==> src/rtl/bsg_n_to_1_tagged_fifo.sv <==
// bsg_n_to_1_tagged_fifo
// Merges num_in_p ready/valid input channels onto one valid/yumi stream.
// Each output word carries the index of its source channel as a tag.
// Each channel is either buffered by a small private FIFO or, when its bit
// in unbuffered_mask_p is set, passed straight through to the arbiter.
// A locked round-robin arbiter keeps tag_o/data_o stable until yumi_i.
// Optional feature macro: BSG_N_TO_1_TAGGED_FIFO_COUNTERS_EN adds the
// per-channel saturating sent_count_o counters.

`ifndef BSG_SAFE_CLOG2
`define BSG_SAFE_CLOG2(x) (((x) == 1) ? 1 : $clog2(x))
`endif

// Small circular-buffer FIFO with no bypass: a word written at one edge is
// visible on v_o/data_o only after that edge. A full FIFO stays not-ready
// even in a cycle in which it is being dequeued.
module bsg_fifo_1r1w_small #(
    parameter int width_p = 8,
    parameter int els_p   = 2
) (
    input  logic               clk_i,
    input  logic               reset_i,
    input  logic               v_i,
    output logic               ready_o,
    input  logic [width_p-1:0] data_i,
    output logic               v_o,
    output logic [width_p-1:0] data_o,
    input  logic               yumi_i
);

    localparam int ptr_width_lp = `BSG_SAFE_CLOG2(els_p);
    localparam logic [ptr_width_lp-1:0] last_ptr_lp = ptr_width_lp'(els_p - 1);

    logic [els_p-1:0][width_p-1:0] mem_q;
    logic [ptr_width_lp-1:0]       wPtr_q, wPtr_d, wPtrNext;
    logic [ptr_width_lp-1:0]       rPtr_q, rPtr_d, rPtrNext;
    logic                          full_q, full_d;
    logic                          empty;
    logic                          enq;
    logic                          deq;

    assign empty   = (wPtr_q == rPtr_q) && !full_q;
    assign enq     = v_i && !full_q;
    assign deq     = yumi_i && !empty;
    assign ready_o = !full_q;
    assign v_o     = !empty;
    assign data_o  = mem_q[rPtr_q];

    // Pointer advance with explicit wrap so non-power-of-two depths work.
    always_comb begin
        wPtrNext = (wPtr_q == last_ptr_lp) ? '0 : wPtr_q + 1'b1;
        rPtrNext = (rPtr_q == last_ptr_lp) ? '0 : rPtr_q + 1'b1;
    end

    // Next-state for pointers and the full flag; enq+deq together keeps occupancy.
    always_comb begin
        wPtr_d = wPtr_q;
        rPtr_d = rPtr_q;
        full_d = full_q;
        if (enq) begin
            wPtr_d = wPtrNext;
        end
        if (deq) begin
            rPtr_d = rPtrNext;
        end
        if (enq && !deq) begin
            full_d = (wPtrNext == rPtr_q);
        end else if (deq && !enq) begin
            full_d = 1'b0;
        end
    end

    // Pointer and full-flag registers, synchronously cleared.
    always_ff @(posedge clk_i) begin
        if (reset_i) begin
            wPtr_q <= '0;
            rPtr_q <= '0;
            full_q <= 1'b0;
        end else begin
            wPtr_q <= wPtr_d;
            rPtr_q <= rPtr_d;
            full_q <= full_d;
        end
    end

    // Storage array; contents are don't-care until written.
    always_ff @(posedge clk_i) begin
        if (enq) begin
            mem_q[wPtr_q] <= data_i;
        end
    end

endmodule

module bsg_n_to_1_tagged_fifo #(
    // Default values only; width_p and els_p are meant to be overridden.
    parameter int                       width_p           = 8,
    parameter int                       num_in_p          = 1,
    parameter int                       els_p             = 2,
    parameter logic [num_in_p-1:0]      unbuffered_mask_p = '0,
    localparam int                      tag_width_lp      = `BSG_SAFE_CLOG2(num_in_p)
) (
    input  logic                                clk_i,
    input  logic                                reset_n_i,
    input  logic [num_in_p-1:0]                 v_i,
    input  logic [num_in_p-1:0][width_p-1:0]    data_i,
    output logic [num_in_p-1:0]                 ready_o,
    output logic                                v_o,
    output logic [tag_width_lp-1:0]             tag_o,
    output logic [width_p-1:0]                  data_o,
    input  logic                                yumi_i
`ifdef BSG_N_TO_1_TAGGED_FIFO_COUNTERS_EN
    ,output logic [num_in_p-1:0][15:0]          sent_count_o
`endif
);

    typedef enum logic {
        eIdle   = 1'b0,
        eLocked = 1'b1
    } lockState_e;

    localparam logic [tag_width_lp-1:0] last_idx_lp = tag_width_lp'(num_in_p - 1);

    lockState_e                         state_q, state_d;
    logic [tag_width_lp-1:0]            lockIdx_q, lockIdx_d;
    logic [tag_width_lp-1:0]            rrPtr_q, rrPtr_d;
    logic                               justReset_q;
    logic                               outEnable;
    logic [num_in_p-1:0]                headV;
    logic [num_in_p-1:0][width_p-1:0]   headData;
    logic [num_in_p-1:0]                reqV;
    logic [tag_width_lp-1:0]            grantIdx;
    logic [tag_width_lp-1:0]            rrGrant;

    // Outputs and buffered readies are held off during reset and the cycle after it.
    assign outEnable = reset_n_i && !justReset_q;

    // Remembers that the previous edge was a reset edge.
    always_ff @(posedge clk_i) begin
        if (!reset_n_i) begin
            justReset_q <= 1'b1;
        end else begin
            justReset_q <= 1'b0;
        end
    end

    // Per-channel head: either a private FIFO or the raw input.
    for (genvar i = 0; i < num_in_p; i++) begin : gChan
        localparam logic [tag_width_lp-1:0] idx_lp = tag_width_lp'(i);
        if (unbuffered_mask_p[i]) begin : gUnbuffered
            assign headV[i]    = v_i[i];
            assign headData[i] = data_i[i];
            assign ready_o[i]  = yumi_i && (grantIdx == idx_lp);
        end else begin : gBuffered
            logic fifoReady;
            bsg_fifo_1r1w_small #(
                .width_p (width_p),
                .els_p   (els_p)
            ) fifo (
                .clk_i   (clk_i),
                .reset_i (~reset_n_i),
                .v_i     (v_i[i] && ready_o[i]),
                .ready_o (fifoReady),
                .data_i  (data_i[i]),
                .v_o     (headV[i]),
                .data_o  (headData[i]),
                .yumi_i  (yumi_i && (grantIdx == idx_lp))
            );
            assign ready_o[i] = fifoReady && outEnable;
        end
    end

    assign reqV = headV & {num_in_p{outEnable}};

    // Round-robin pick: first requester at or after the pointer, with wrap.
    always_comb begin
        logic [2*num_in_p-1:0] rotated;
        int                    offset;
        int                    sum;
        rotated = {reqV, reqV} >> rrPtr_q;
        offset  = 0;
        for (int k = num_in_p - 1; k >= 0; k--) begin
            if (rotated[k]) begin
                offset = k;
            end
        end
        sum = int'(rrPtr_q) + offset;
        if (sum >= num_in_p) begin
            sum = sum - num_in_p;
        end
        rrGrant = tag_width_lp'(sum);
    end

    // While locked the grant is pinned so tag/data cannot change under the consumer.
    always_comb begin
        grantIdx = rrGrant;
        v_o      = |reqV;
        if (state_q == eLocked) begin
            grantIdx = lockIdx_q;
            v_o      = reqV[lockIdx_q];
        end
    end

    assign tag_o  = grantIdx;
    assign data_o = headData[grantIdx];

    // Lock FSM and round-robin pointer next-state.
    always_comb begin
        state_d   = state_q;
        lockIdx_d = lockIdx_q;
        rrPtr_d   = rrPtr_q;
        case (state_q)
            eIdle: begin
                if (v_o && !yumi_i) begin
                    state_d   = eLocked;
                    lockIdx_d = grantIdx;
                end
            end
            eLocked: begin
                if (yumi_i) begin
                    state_d = eIdle;
                end
            end
            default: begin
                state_d = eIdle;
            end
        endcase
        if (yumi_i) begin
            rrPtr_d = (grantIdx == last_idx_lp) ? '0 : grantIdx + 1'b1;
        end
    end

    // Arbiter state registers.
    always_ff @(posedge clk_i) begin
        if (!reset_n_i) begin
            state_q   <= eIdle;
            lockIdx_q <= '0;
            rrPtr_q   <= '0;
        end else begin
            state_q   <= state_d;
            lockIdx_q <= lockIdx_d;
            rrPtr_q   <= rrPtr_d;
        end
    end

`ifdef BSG_N_TO_1_TAGGED_FIFO_COUNTERS_EN
    logic [num_in_p-1:0][15:0] sentCount_q, sentCount_d;

    // Count consumed words per channel, saturating at all-ones.
    always_comb begin
        sentCount_d = sentCount_q;
        for (int i = 0; i < num_in_p; i++) begin
            if (yumi_i && (grantIdx == tag_width_lp'(i)) && (sentCount_q[i] != 16'hFFFF)) begin
                sentCount_d[i] = sentCount_q[i] + 16'd1;
            end
        end
    end

    // Counter registers.
    always_ff @(posedge clk_i) begin
        if (!reset_n_i) begin
            sentCount_q <= '0;
        end else begin
            sentCount_q <= sentCount_d;
        end
    end

    assign sent_count_o = sentCount_q;
`endif

endmodule

==> config.mk <==
export PLATFORM = asap7
export DESIGN_NAME = bsg_n_to_1_tagged_fifo
export DESIGN_NICKNAME = d
export VERILOG_FILES = /design/src/rtl/bsg_n_to_1_tagged_fifo.sv
export SDC_FILE = /design/constraint.sdc
export NUM_CORES = 1
export LEC_CHECK = 0
export BUFFER_PORTS_ARGS = -buffer_cell BUFx4_ASAP7_75t_R
export CELL_PAD_IN_SITES_DETAIL_PLACEMENT = 1
export CELL_PAD_IN_SITES_GLOBAL_PLACEMENT = 1
export CORE_MARGIN = 1.2
export CORE_UTILIZATION = 44
export CORNER = TC
export CTS_BUF_LIST = BUFx4_ASAP7_75t_R
export DETAILED_ROUTE_END_ITERATION = 10
export PLACE_DENSITY = 0.9
export SLEW_MARGIN = 25
export SYNTH_ARGS = -nofsm -noshare
export SYNTH_HDL_FRONTEND = slang
export SYNTH_SLANG_ARGS = --single-unit
==> constraint.sdc <==
# times in ps, capacitances in fF
create_clock -name clk_i -period 226 [get_ports clk_i]
set_clock_uncertainty 15 [all_clocks]
set_input_delay 22.6 -clock clk_i [delete_from_list [all_inputs] [get_ports clk_i]]
set_output_delay 22.6 -clock clk_i [all_outputs]
set_load 1 [all_outputs]
* Word-level counts from Yosys, hierarchy flattened *
Cells that the tools add are included.
W data, S select, Z words.

word-level totals
  register bits = 23
  input bits = 12
  output and inout port bits = 11
  word-level logic and storage cells = 62

cells by class
  add/sub/neg operators = 4
  magnitude comparators = 6
  equal/unequal tests = 2
  muxes and demuxes = 19
  bitwise gates (word level) = 3
  reduce and logical (&&, ||, !) cells = 19

operators by type and width
  cell                   number
  $mux W8                4
  $bwmux W16             1
  $mux W1                12
  $logic_and A1 B1 Y1    11
  $demux W8 S1           1
  $logic_not A1 Y1       6
  $lt A1 B2 Y1 const B   2
  $add A1 B1 Y1 const B  3
  $eq A1 B1 Y1           2
  $ge A1 B1 Y1 const B   2
  $lt A1 B1 Y1 const B   2
  $not A1 Y1             2
  $pmux W1 S2            1
  $reduce_and A2 Y1      1
  $reduce_bool A2 Y1     1
  $and A1 B1 Y1          1
  $sub A1 B1 Y1 const B  1

* Longest topological paths before layout *
Gate-level depths: netlist of the first run.

  word-level depth = 9
  mapped depth = 5

* Modules after synthesis *
Synthesis of the first run repeated with hierarchy kept, for this count alone.

second synthesis, totals
  cell total of the unflattened synthesis = 110
  area total of the unflattened synthesis = 14.697 µm²

by module, submodules not included
  module                  times used  cells each  area an instance (µm²)  sequential area each (µm²)
  bsg_fifo_1r1w_small     1           95          12.539                  5.540
  bsg_n_to_1_tagged_fifo  1           15          2.158                   0.875

* Least setup slack after synthesis of the first run *
No wires, ideal clock.

  path kind = register to register
  start = register gChan[0].gBuffered.fifo.rPtr_q
  end = register gChan[0].gBuffered.fifo.full_q
  data arrival time = 169.4 ps
  required time = 190.5 ps
  path slack = 21.2 ps
  cell stages (with the launch flop) = 5
  buffers on the path = 1
  clock period less this slack = 204.8 ps
  path through = DFFHQNx1 BUFx3 XNOR2x2 NAND2x1 AND4x2

on the way
  cells in the longest elaborated chain, start to end = 7
  elaborated cells between the ends (all ways) = 10
  those cells by class = eq/ne: 2; mux: 1; reduce/logical: 7

RTL lines
  item                                                  RTL line  source
  from (decl)                                           36        logic [ptr_width_lp-1:0] rPtr_q, rPtr_d, rPtrNext;
  from (signal assigned)                                81        rPtr_q <= rPtr_d;
  $eq A1 B1 Y1                                          42        assign empty = (wPtr_q == rPtr_q) && !full_q;
  $logic_and A1 B1 Y1                                   42
  $logic_not A1 Y1                                      44        assign deq = yumi_i && !empty;
  $logic_and A1 B1 Y1                                   44
  $logic_not A1 Y1                                      66        if (enq && !deq) begin
  $logic_and A1 B1 Y1                                   66
  $mux W1 / $reduce_bool A2 Y1 (equally long branches)  n/a
  to (signal assigned)                                  82        full_q <= full_d;
  to (decl)                                             37        logic full_q, full_d;

Parallel ways exist; a longest one is shown, timed or not.
A chain may end at the register's enable or synchronous reset.

* Final worst setup path of the first run *
  start = register gChan[0].gBuffered.fifo.rPtr_q
  end = output port v_o

on the way
  cells in the longest elaborated chain, start to end = 6

RTL lines
  item                           RTL line  source
  $eq A1 B1 Y1 (*)               42
  $logic_and A1 B1 Y1 (*)        42
  $logic_not A1 Y1 (*)           46        assign v_o = !empty;
  $and A1 B1 Y1 (*)              173       assign reqV = headV & {num_in_p{outEnable}};
  $mux W1 (not written as such)  200       v_o = reqV[lockIdx_q];
  $mux W1 (*)                    198       if (state_q == eLocked) begin
  to (decl)                      108       output logic v_o,

Every way passes the cells marked *; elsewhere a longest branch is shown, timed or not. The select of a mux whose other input is x is not followed.

==> metrics.md, run 1 <==
| Metric | Value |
|---|---|
| Main synth FF type | DFFHQNx1 |
| Initial DRC Count | 18 |
| CTS clk-pin slew, worst paths | 24 ps |
| CP Class | reg -> out |
| Reg2Reg Setup Slack | 9 ps |
| Hold_ws | 2.02 ps |
| Share of layout cells above drive strength 1 | 50.9% |
| Failing checks | negative setup slack |
| CP Launch Type | register |
| Post-layout minimum cycle time | 254 ps |
| Crit path DAT | 217 ps |
| Crit-path slowest cell | DFFHQNx1 |
| Overall Global Routing Usage | 6.18% |
| Number of distinct library cells after synthesis | 22 |
| Fin cells | 211 |
| Worst EP required | 188 ps |
| CTS Buf Count | 3 |
| Max_slew headroom | 87.3% |
| FP Rows | 21 |
| Port Buf Inserts | 22 |
| PwrDens | 17,100 nW/um^2 |
| WL/cell | 1.59 um |
| Root Driver | BUFx4 |
| CP Capture Type | primary output |
| Commonest cells after routing, fill and taps aside | DFFHQNx1, BUFx2, BUFx4 |
| GPL Wtd Cong | 0.457 |
| RSZ-0062 raised after global routing | yes |
| Die area | 67.7 sq um |
| Final setup violation count | 9 |
| Routed WL | 335 um |
| Initial core utilization | 45.6% |
| Total gr overflow | 0 |
| Post-DP Area | 18.5 sq um |
| Vias after detailed routing | 1,185 |
| Clock Latency Late Sink | 52 ps |
| Mapped Nets | 125 |
| Top-area cell type share of the netlist area | 42.9% |
| CTS tree | done |
| Clk buf depth | 2 |
| Crit-path max FO | 2 |
| Final ANT Viol Nets | 0 |
| Total Power | 0.363 mW |
| Tightest Hold Check Type | in -> reg |
| Post-Place Worst Slack | 13.6 ps |
| DRT Pass-1 Iters | 2 |
| Design area | 21.2 sq um |
| Clock sinks | 22 |
| Worst Path Buf+Inv | 1 |
| Worst-Margin Slew | 40.8 ps |
| Fin Setup TNS | -201 ps |
| HPWL Detailed | 210 um |
| Slew Limit Fails | 0 |
| Die width | 8.23 um |
| Syn-to-layout area delta | 42.2% |
| Seq/Total Area, Yosys | 42.9% |
| Status | finished with violations |
| Vias in the first global route | 1,199 |
| CTS HTree Levels | 1 |
| First-pass GRT wire length | 540 um |
| Post-route worst setup slack | -28.5 ps |
| Final nets | 183 |
| Ys Warns | 1 |
| Cell count after synthesis | 113 |
| Syn avg cell area | 0.132 sq um |
| Final hold vios | 0 |
| Via density | 5.62 |
| CP top delay family | flip-flops |
| I/O pins | 23 |
| Largest net degree at the start of global routing | 19 |
| Area leader, netlist | DFFHQNx1 |
| Placed cell count | 179 |
| Core Util, Final | 64.8% |
| Post-Syn Area | 14.9 sq um |
| FFs w/ async S/R, synth | 0% |
| Fmax | 3930 MHz |
| Final period utilization | 113% |
| # DRC | 0 |
| Synth Register Bits | 22 |
| Top cells by area, synth | DFFHQNx1, OA21x2, AO21x1, NAND2x1, AOI21x1 |
| Die height | 8.23 um |
| VDD IR max | 0.0108 V |
| Critical Path Max Stage Delay | 64 ps |
| CP Cell Sequence | XNOR2x2 -> NAND2x2 -> AND3x1 -> BUFx4f |
| Leakage | 18.4 nW |
| Max-cap check violation count | 0 |
| # diodes | 0 |
| Core Footprint | 32.8 sq um |
==> Yosys cell counts, types with 2 or more instances <==
library cell,instances
AND3x1,6
AND4x2,2
AO21x1,11
AO21x2,4
AOI21x1,8
BUFx6f,3
DFFHQNx1,22
INVx1,15
NAND2x1,11
NOR2x1,8
OA21x2,11
OR2x4,2
==> final cells by class <==
class	count	area, sq um
tap	42	1.22
inverter	16	0.714
clock buffer	3	0.306
fill	248	11.5
timing repair buffer	58	5.31
sequential	22	6.42
multi-input combinational	70	7.28
==> registers in the layout, summed over array words and instances, names as in the netlist <==
signal and flops:
gChan.gBuffered.fifo.mem_q 16, gChan.gBuffered.fifo.full_q 1, gChan.gBuffered.fifo.rPtr_q 1, gChan.gBuffered.fifo.wPtr_q 1
justReset_q 1, lockIdx_q 1, state_q 1
==> worst register-to-register path, stage delays in order (launching register included) <==
cell      delay [ps]
DFFHQNx1          61
BUFx3             26
AND5x2            46
BUFx6f            28
NOR2x1            14
AO21x2            27
==> power by group <==
group,switching [mW],internal (mW),leakage (nW)
clock network,0.0341,0.0243,0.358
registers,0.0208,0.157,5.01
logic,0.0460,0.0809,13.0
total,0.101,0.262,18.4
==> final timing paths <==
check / startpoint / depth (start not counted) / end
worst max-delay path: gChan[0].gBuffered.fifo.rPtr_q / 4 / v_o
worst min-delay path: data_i[6] / 3 / gChan[0].gBuffered.fifo.mem_q[6]
worst max register to register: gChan[0].gBuffered.fifo.wPtr_q / 5 / gChan[0].gBuffered.fifo.mem_q[0]
worst min register to register: lockIdx_q / 1 / lockIdx_q
==> cell families (layout without fill, tap and decap cells) <==
logic type                count (synthesis)  count (layout)  synth area share, %
and+or+nand+nor                          32              32                 20.9
DFF                                      22              22                 42.9
AOI/OAI and AO/OA                        37              37                 26.3
buffers and inverters                    21              77                 8.78
xor gates and xnor gates                  1               1                 1.07
==> metal layers <==
layer  routed length (um)  share of wire (%)  global-route usage (%)
M4                     20                6.0                    2.13
M5                      7                2.1                    1.45
M3                    186                 56                    13.8
M2                    121                 36                    12.4
M6                      0                  0                       0
M7                      0                  0                       0
==> timing repair <==
| action | 4_1_cts | 5_1_grt |
|---|---|---|
| hold endpoints to repair | 21 | 5 |
| pin swaps | 4 | 2 |
| setup buffers | 4 | 3 |
| hold buffers | 17 | 5 |
| endpoints found under the setup margin | 10 | 10 |
| gates resized for setup | 9 | 1 |
Power figures use the tool's default switching activity.
==> inputs of run 2 (changes only) <==
ABC_AREA = 1   (was unset)
CORE_UTILIZATION = 46   (was 44)
PLACE_DENSITY = 0.91   (was 0.9)
==> run 2 against run 1 <==
Against the previous run: largest power group unchanged; largest cell class unchanged; via count increased by 13%; sequential cell count did not move; worst setup slack got worse by 0.91 ps; clock power increased by 6.0%; routed wire length rose by 15%; die area is 15% higher; sequential power fell by 13%; first-iteration DRC count fell by 33%; highest routed layer unchanged; the flow still finishes with violations (negative setup slack); synthesized cell count up 27%; cell area increased by 19%.
==> metrics.md, run 2 <==
| Metric | Value |
|---|---|
| Status | finished with violations |
| Failing checks | negative setup slack |
| Critical Path Max Stage Delay | 77 ps |
| CTS clk-pin slew, worst paths | 25 ps |
| Post-Syn Area | 19.0 sq um |
| Main synth FF type | DFFHQNx1 |
| # DRC | 0 |
| Die width | 8.83 um |
| Cell count after synthesis | 144 |
| Initial core utilization | 48.1% |
| Overall Global Routing Usage | 6.36% |
| Final nets | 206 |
| Top-area cell type share of the netlist area | 33.7% |
| Crit-path max FO | 5 |
| I/O pins | 23 |
| Reg2Reg Setup Slack | 4 ps |
| Most common cell after layout, fill and taps aside | INVx1 |
| Final setup violation count | 9 |
| Design internal power | 0.218 mW |
| Reg2reg end | gChan[0].gBuffered.fifo.mem_q[6] |
| Fin cells | 239 |
| Ranking of synthesized cells by instance count | INVx1, DFFHQNx1, OAI21x1 |
| Worst R2R Start | gChan[0].gBuffered.fifo.full_q |
| Port Buf Inserts | 22 |
| Wl on M2 | 143 um |
| FFs w/ async S/R, synth | 0% |
| Total Power | 0.322 mW |
| Syn-to-layout area delta | 33.3% |
| CTS HTree Levels | 1 |
| Tightest Hold Check Type | in -> reg |
| R2R cell count | 7 |
| # diodes | 0 |
| Seq/Total Area, Yosys | 33.7% |
| Fillers | 300 |
| Routed WL | 386 um |
| Clk buf depth | 2 |
| Seq pwr share | 47.9% |
| GPL Wtd Cong | 0.472 |
| Final hold vios | 0 |
| Design area | 25.4 sq um |
| CP Launch Type | register |
| Crit-path slowest cell | DFFHQNx2 |
| Synth Register Bits | 22 |
| Number of distinct library cells after synthesis | 18 |
| HPWL Detailed | 273 um |
| RSZ-0062 raised after global routing | yes |
| Fmax | 3920 MHz |
| Max_slew headroom | 74.0% |
| FP Rows | 23 |
| Vias in the first global route | 1,396 |
| Placed cell count | 214 |
| CTS tree | done |
| Total gr overflow | 0 |
| Combinational power share | 32.9% |
| Final period utilization | 113% |
| First-pass GRT wire length | 629 um |
| Final ANT Viol Nets | 0 |
| CP most frequent cell | OAI21x1 |
| Post-DP Area | 22.7 sq um |
| Top cells by area, synth | DFFHQNx1, NAND3x1, OAI21x1, NAND2x2, NAND2x1 |
| Max reg flops | 16 |
| Ys Warns | 1 |
| Die area | 78.0 sq um |
| Vias after detailed routing | 1,334 |
| Levels on crit path | 5 |
| Hold_ws | 3.36 ps |
| Top-count cell post-synth | INVx1 |
| Area leader, netlist | DFFHQNx1 |
| M4 wire len | 23 um |
| VDD IR max | 0.00472 V |
| Initial DRC Count | 12 |
| Largest net degree at the start of global routing | 18 |
| CP Class | reg -> out |
| Clock network fraction of design power | 19.2% |
| Net Sw Power | 0.104 mW |
| Share of layout cells above drive strength 1 | 40.4% |
| Slew Limit Fails | 0 |
| CTS Buf Count | 3 |
| CP Cell Sequence | INVx2 -> OAI21x1 -> OAI21x1 -> INVx1 -> BUFx4f |
| PwrDens | 12,700 nW/um^2 |
| CP top delay family | flip-flops |
| Routed length on M3 | 208 um |
| Worst EP required | 188 ps |
| Core Footprint | 39.6 sq um |
| Worst Path Buf+Inv | 3 |
| Post-layout minimum cycle time | 255 ps |
| Hold path start | data_i[3] |
| Mapped Nets | 156 |
| CP Capture Type | primary output |
| Largest reg by FF count | gChan.gBuffered.fifo.mem_q |
| Root Driver | BUFx4 |
| Clock sinks | 22 |
| Hold Path Sink | gChan[0].gBuffered.fifo.mem_q[11] |
| Crit path DAT | 218 ps |
| Worst-Margin Slew | 83.1 ps |
| Switch share | 32.2% |
| Clock Latency Late Sink | 53 ps |
| Leakage | 22.3 nW |
| DRT Pass-1 Iters | 3 |
| Commonest cells after routing, fill and taps aside | INVx1, DFFHQNx1, OAI21x1 |
| Via density | 5.58 |
| Syn avg cell area | 0.132 sq um |
| Die height | 8.83 um |
| WL/cell | 1.62 um |
| WHS Path Cells | 4 |
| Post-route worst setup slack | -29.4 ps |
| Max-cap check violation count | 0 |
==> run 2: cell types whose count changed after synthesis, sizes merged, moves of 7 or more <==
cell	before	now
OAI21	0	20
NAND3	0	16
INV	16	27
OA21	11	1
NAND2	11	24
AO21	15	8
==> run 2: through the flow <==
stage	TNS [ps]	utilization, %	worst slack (ps)
2_1_floorplan	-23.6	-	-2.98
3_3_place_gp	0	57.5	18.7
3_5_place_dp	0	57.5	12.8
4_1_cts	-291	62.6	-35.3
5_1_grt	-313	64.1	-37.0
6_report	-239	64.1	-29.4
==> run 2: worst max-delay path by stage <==
stage	end	start
after global placement	gChan[0].gBuffered.fifo.mem_q[6]	justReset_q
final	v_o	gChan[0].gBuffered.fifo.rPtr_q
after floorplan	gChan[0].gBuffered.fifo.mem_q[0]	gChan[0].gBuffered.fifo.full_q
after global routing	v_o	gChan[0].gBuffered.fifo.rPtr_q
after detailed placement	gChan[0].gBuffered.fifo.mem_q[6]	justReset_q
after CTS	data_o[2]	gChan[0].gBuffered.fifo.rPtr_q
==> run 2: power groups by stage <==
stage,sequential [mW],combinational [mW],clock (mW)
floorplan,0.156,0.0683,0
global placement,0.157,0.0951,0
detailed placement,0.157,0.0976,0
CTS,0.153,0.106,0.0627
global route,0.155,0.112,0.0673
finish,0.154,0.106,0.0619
==> run 2: worst reg2reg max path: cells and delay by family, from the launching register on <==
family	cells	stage delay (ps)
buffers and inverters	4	79
AND/OR/NAND/NOR	3	57
flip-flops	1	60
==> run 2: layout make-up <==
| type | instances | area, sq um | share of cell area, % |
|---|---|---|---|
| Clock buffer | 3 | 0.306 | 1.21 |
| Inverter | 27 | 1.25 | 4.95 |
| Sequential cell | 22 | 6.43 | 25.4 |
| Tap cell | 46 | 1.34 | 5.29 |
| Clock inverter | 1 | 0.0583 | 0.230 |
| Timing Repair Buffer | 52 | 5.10 | 20.1 |
| Multi-Input combinational cell | 88 | 10.9 | 42.8 |
==> run 2: cells by family (layout without fill, tap and decap cells) <==
kind of cell,after synthesis,count (layout),synth area share [%]
simple gates,54,54,35.7
compound gates,34,34,20.2
buf+inv,34,83,10.4
flops,22,22,33.7
==> run 2: metal layers <==
metal	vias up	track usage (%)	part of all wire, %
M6	0	0	0
M3	47	14.0	54
M1	547	-	-
M2	724	13.2	37
M4	16	1.69	6.0
M7	-	0	0
M5	0	1.65	2.6
==> run 2: timing repair <==
item                                   4_1_cts  5_1_grt
pin swaps                                    4        2
gates resized for setup                     14        8
hold buffers                                13        0
endpoints found under the hold margin       21        0
setup endpoints to repair                   10       10
cloned                                       1        0
setup buffers                                4        3
==> inputs of run 3 (changes only) <==
CORE_UTILIZATION = 48   (was 46)
PLACE_DENSITY = 0.95   (was 0.91)
SYNTH_HIERARCHICAL = 1   (was unset)
SYNTH_MINIMUM_KEEP_SIZE = 0   (was unset)
clock period = 300 ps   (was 226 ps; I/O delays follow)
==> run 3 against run 2 <==
Against the previous run: the run now ends clean; utilization grew 0.20 points; sequential share of layout area grew 7.6 points; via count shrank 19%; routed wire length shrank 25%; clock-buffer cell count is the same; critical path type unchanged; largest cell class unchanged.
==> metrics.md, run 3 <==
| Metric | Value |
|---|---|
| Fmax | 3480 MHz |
| # DRC | 0 |
| Hold Path Sink | gChan[0].gBuffered.fifo/mem_q[14] |
| Final setup violation count | 0 |
| Core Util, Final | 64.3% |
| Largest reg by FF count | gChan.gBuffered.fifo/mem_q |
| Via density | 5.61 |
| Ranking of synthesized cells by instance count | DFFHQNx1, NOR2x1, AOI21x1 |
| Worst EP required | 255 ps |
| Total Power | 0.217 mW |
| WL/cell | 1.51 um |
| PwrDens | 11,100 nW/um^2 |
| Routed WL | 290 um |
| Largest net degree at the start of global routing | 18 |
| Main synth FF type | DFFHQNx1 |
| Multi-input logic area | 7.36 sq um |
| Max_slew headroom | 66.3% |
| Vias in the first global route | 1,101 |
| Tightest Hold Check Type | in -> reg |
| Total gr overflow | 0 |
| Seq/Total Area, Yosys | 41.3% |
| Sequential standard cell area | 6.43 sq um |
| Top cells by area, synth | DFFHQNx1, NOR2x1, AOI21x1, AO21x1, INVx1 |
| Final period utilization | 95.7% |
| Top-area cell type share of the netlist area | 41.3% |
| Number of distinct library cells after synthesis | 22 |
| CTS HTree Levels | 1 |
| Max-cap check violation count | 0 |
| Final hold vios | 0 |
| Die width | 8.09 um |
| Initial core utilization | 51.2% |
| Wl on M2 | 111 um |
| Fillers | 235 |
| First-pass GRT wire length | 503 um |
| FP Rows | 20 |
| RSZ-0062 raised after global routing | no |
| CTS clk-pin slew, worst paths | 23 ps |
| CTS tree | done |
| Worst-Margin Slew | 108 ps |
| Cell count after synthesis | 119 |
| Share of layout cells above drive strength 1 | 34.9% |
| Max reg flops | 16 |
| Hold path start | data_i[6] |
| Leakage | 16.9 nW |
| Syn-to-layout area delta | 25.4% |
| Area leader, netlist | DFFHQNx1 |
| CP Class | reg -> out |
| Highest layer used for signal routing | M5 |
| Mapped Nets | 131 |
| CP Capture Type | primary output |
| Commonest cells after routing, fill and taps aside | BUFx4, NOR2x1, DFFHQNx1 |
| Die area | 65.4 sq um |
| DRT Pass-1 Iters | 2 |
| Die height | 8.09 um |
| HPWL Detailed | 220 um |
| Reg2Reg Setup Slack | 24 ps |
| Post-layout minimum cycle time | 287 ps |
| CP Launch Type | register |
| VDD IR max | 0.00760 V |
| # diodes | 0 |
| Post-Place Worst Slack | 31.4 ps |
| Initial DRC Count | 23 |
| Routed length on M3 | 143 um |
| R2R cell count | 5 |
| Slew Limit Fails | 0 |
| I/O pins | 23 |
| Clock Latency Late Sink | 52 ps |
| Clk buf depth | 2 |
| GPL Wtd Cong | 0.453 |
| M4 wire len | 16 um |
| Ys Warns | 33 |
| Root Driver | BUFx4 |
| Reg2reg end | gChan[0].gBuffered.fifo/mem_q[2] |
| Overall Global Routing Usage | 5.91% |
| Worst R2R Start | justReset_q |
| Fin Setup TNS | 0 ps |
| Synth Register Bits | 22 |
| Post-route worst setup slack | 12.9 ps |
| Final ANT Viol Nets | 0 |
| Status | complete, no violations |
| CTS Buf Count | 3 |
| Most common cell after layout, fill and taps aside | BUFx4 |
| FFs w/ async S/R, synth | 0% |
| Crit path DAT | 242 ps |
| Clock sinks | 22 |
| Port Buf Inserts | 22 |
| WHS Path Cells | 4 |
| Final nets | 166 |
| Vias after detailed routing | 1,077 |
| Core Footprint | 30.3 sq um |
| Syn avg cell area | 0.131 sq um |
| Crit-path max FO | 8 |
| Post-Syn Area | 15.5 sq um |
## run 3: stage by stage
stage	area (sq um)	hold slack, ps	cells
2_1_floorplan	15.5	18.7	119
3_3_place_gp	18.3	37.9	178
3_5_place_dp	18.3	38.5	178
4_1_cts	19.4	5.80	192
5_1_grt	19.5	6.26	192
6_report	19.5	5.09	192
## run 3: cells by family (layout without fill, tap and decap cells)
group	Yosys count	count (layout)	share of synthesized area, %
DFF	22	22	41.3
and+or+nand+nor	42	42	25.8
buffers and inverters	24	57	11.7
AOI/OAI and AO/OA	31	31	21.2
## run 3: cell type report
| class | count | share of cell area (%) |
|---|---|---|
| flip-flops and latches | 22 | 33.0 |
| well taps | 40 | 5.98 |
| inverters | 18 | 4.71 |
| multi-input cells | 73 | 37.8 |
| repair buffers | 36 | 17.0 |
| clock buffers | 3 | 1.57 |
## run 3: critical path, cell delays in order, from the launching register on
cell and delay (ps):
DFFHQNx1 56, BUFx3 30, INVx4 12, AOI21x1 19
NAND2x2 18, INVx2 13, NOR2x2 13, BUFx4 27
## run 3: how the worst max path moves through the flow
stage / startpoint / end / slack, ps
finish: gChan[0].gBuffered.fifo/full_q / v_o / 13
global route: gChan[0].gBuffered.fifo/full_q / v_o / 3
floorplan: gChan[0].gBuffered.fifo/full_q / gChan[0].gBuffered.fifo/mem_q[10] / 29
detailed placement: justReset_q / gChan[0].gBuffered.fifo/mem_q[4] / 31
global placement: justReset_q / gChan[0].gBuffered.fifo/mem_q[0] / 38
CTS: gChan[0].gBuffered.fifo/wPtr_q / v_o / 1
## run 3: layer usage
| layer | up-vias | global-route usage [%] |
|---|---|---|
| M3 | 46 | 11.7 |
| M1 | 447 | - |
| M7 | - | 0 |
| M6 | 0 | 0 |
| M4 | 16 | 1.41 |
| M2 | 568 | 12.6 |
| M5 | 0 | 3.02 |
## run 3: what timing repair did
item / CTS / global route
hold buffers: 11 / 0
setup endpoints to repair: 0 / 1
gates resized for setup: 0 / 3
setup buffers: 0 / 0
hold endpoints to repair: 14 / 0
## run 3: power by group
part / internal [mW] / switching [mW]
Sequential: 0.108 / 0.0105
Combinational: 0.0316 / 0.0231
Clock: 0.0183 / 0.0258
Total: 0.158 / 0.0594
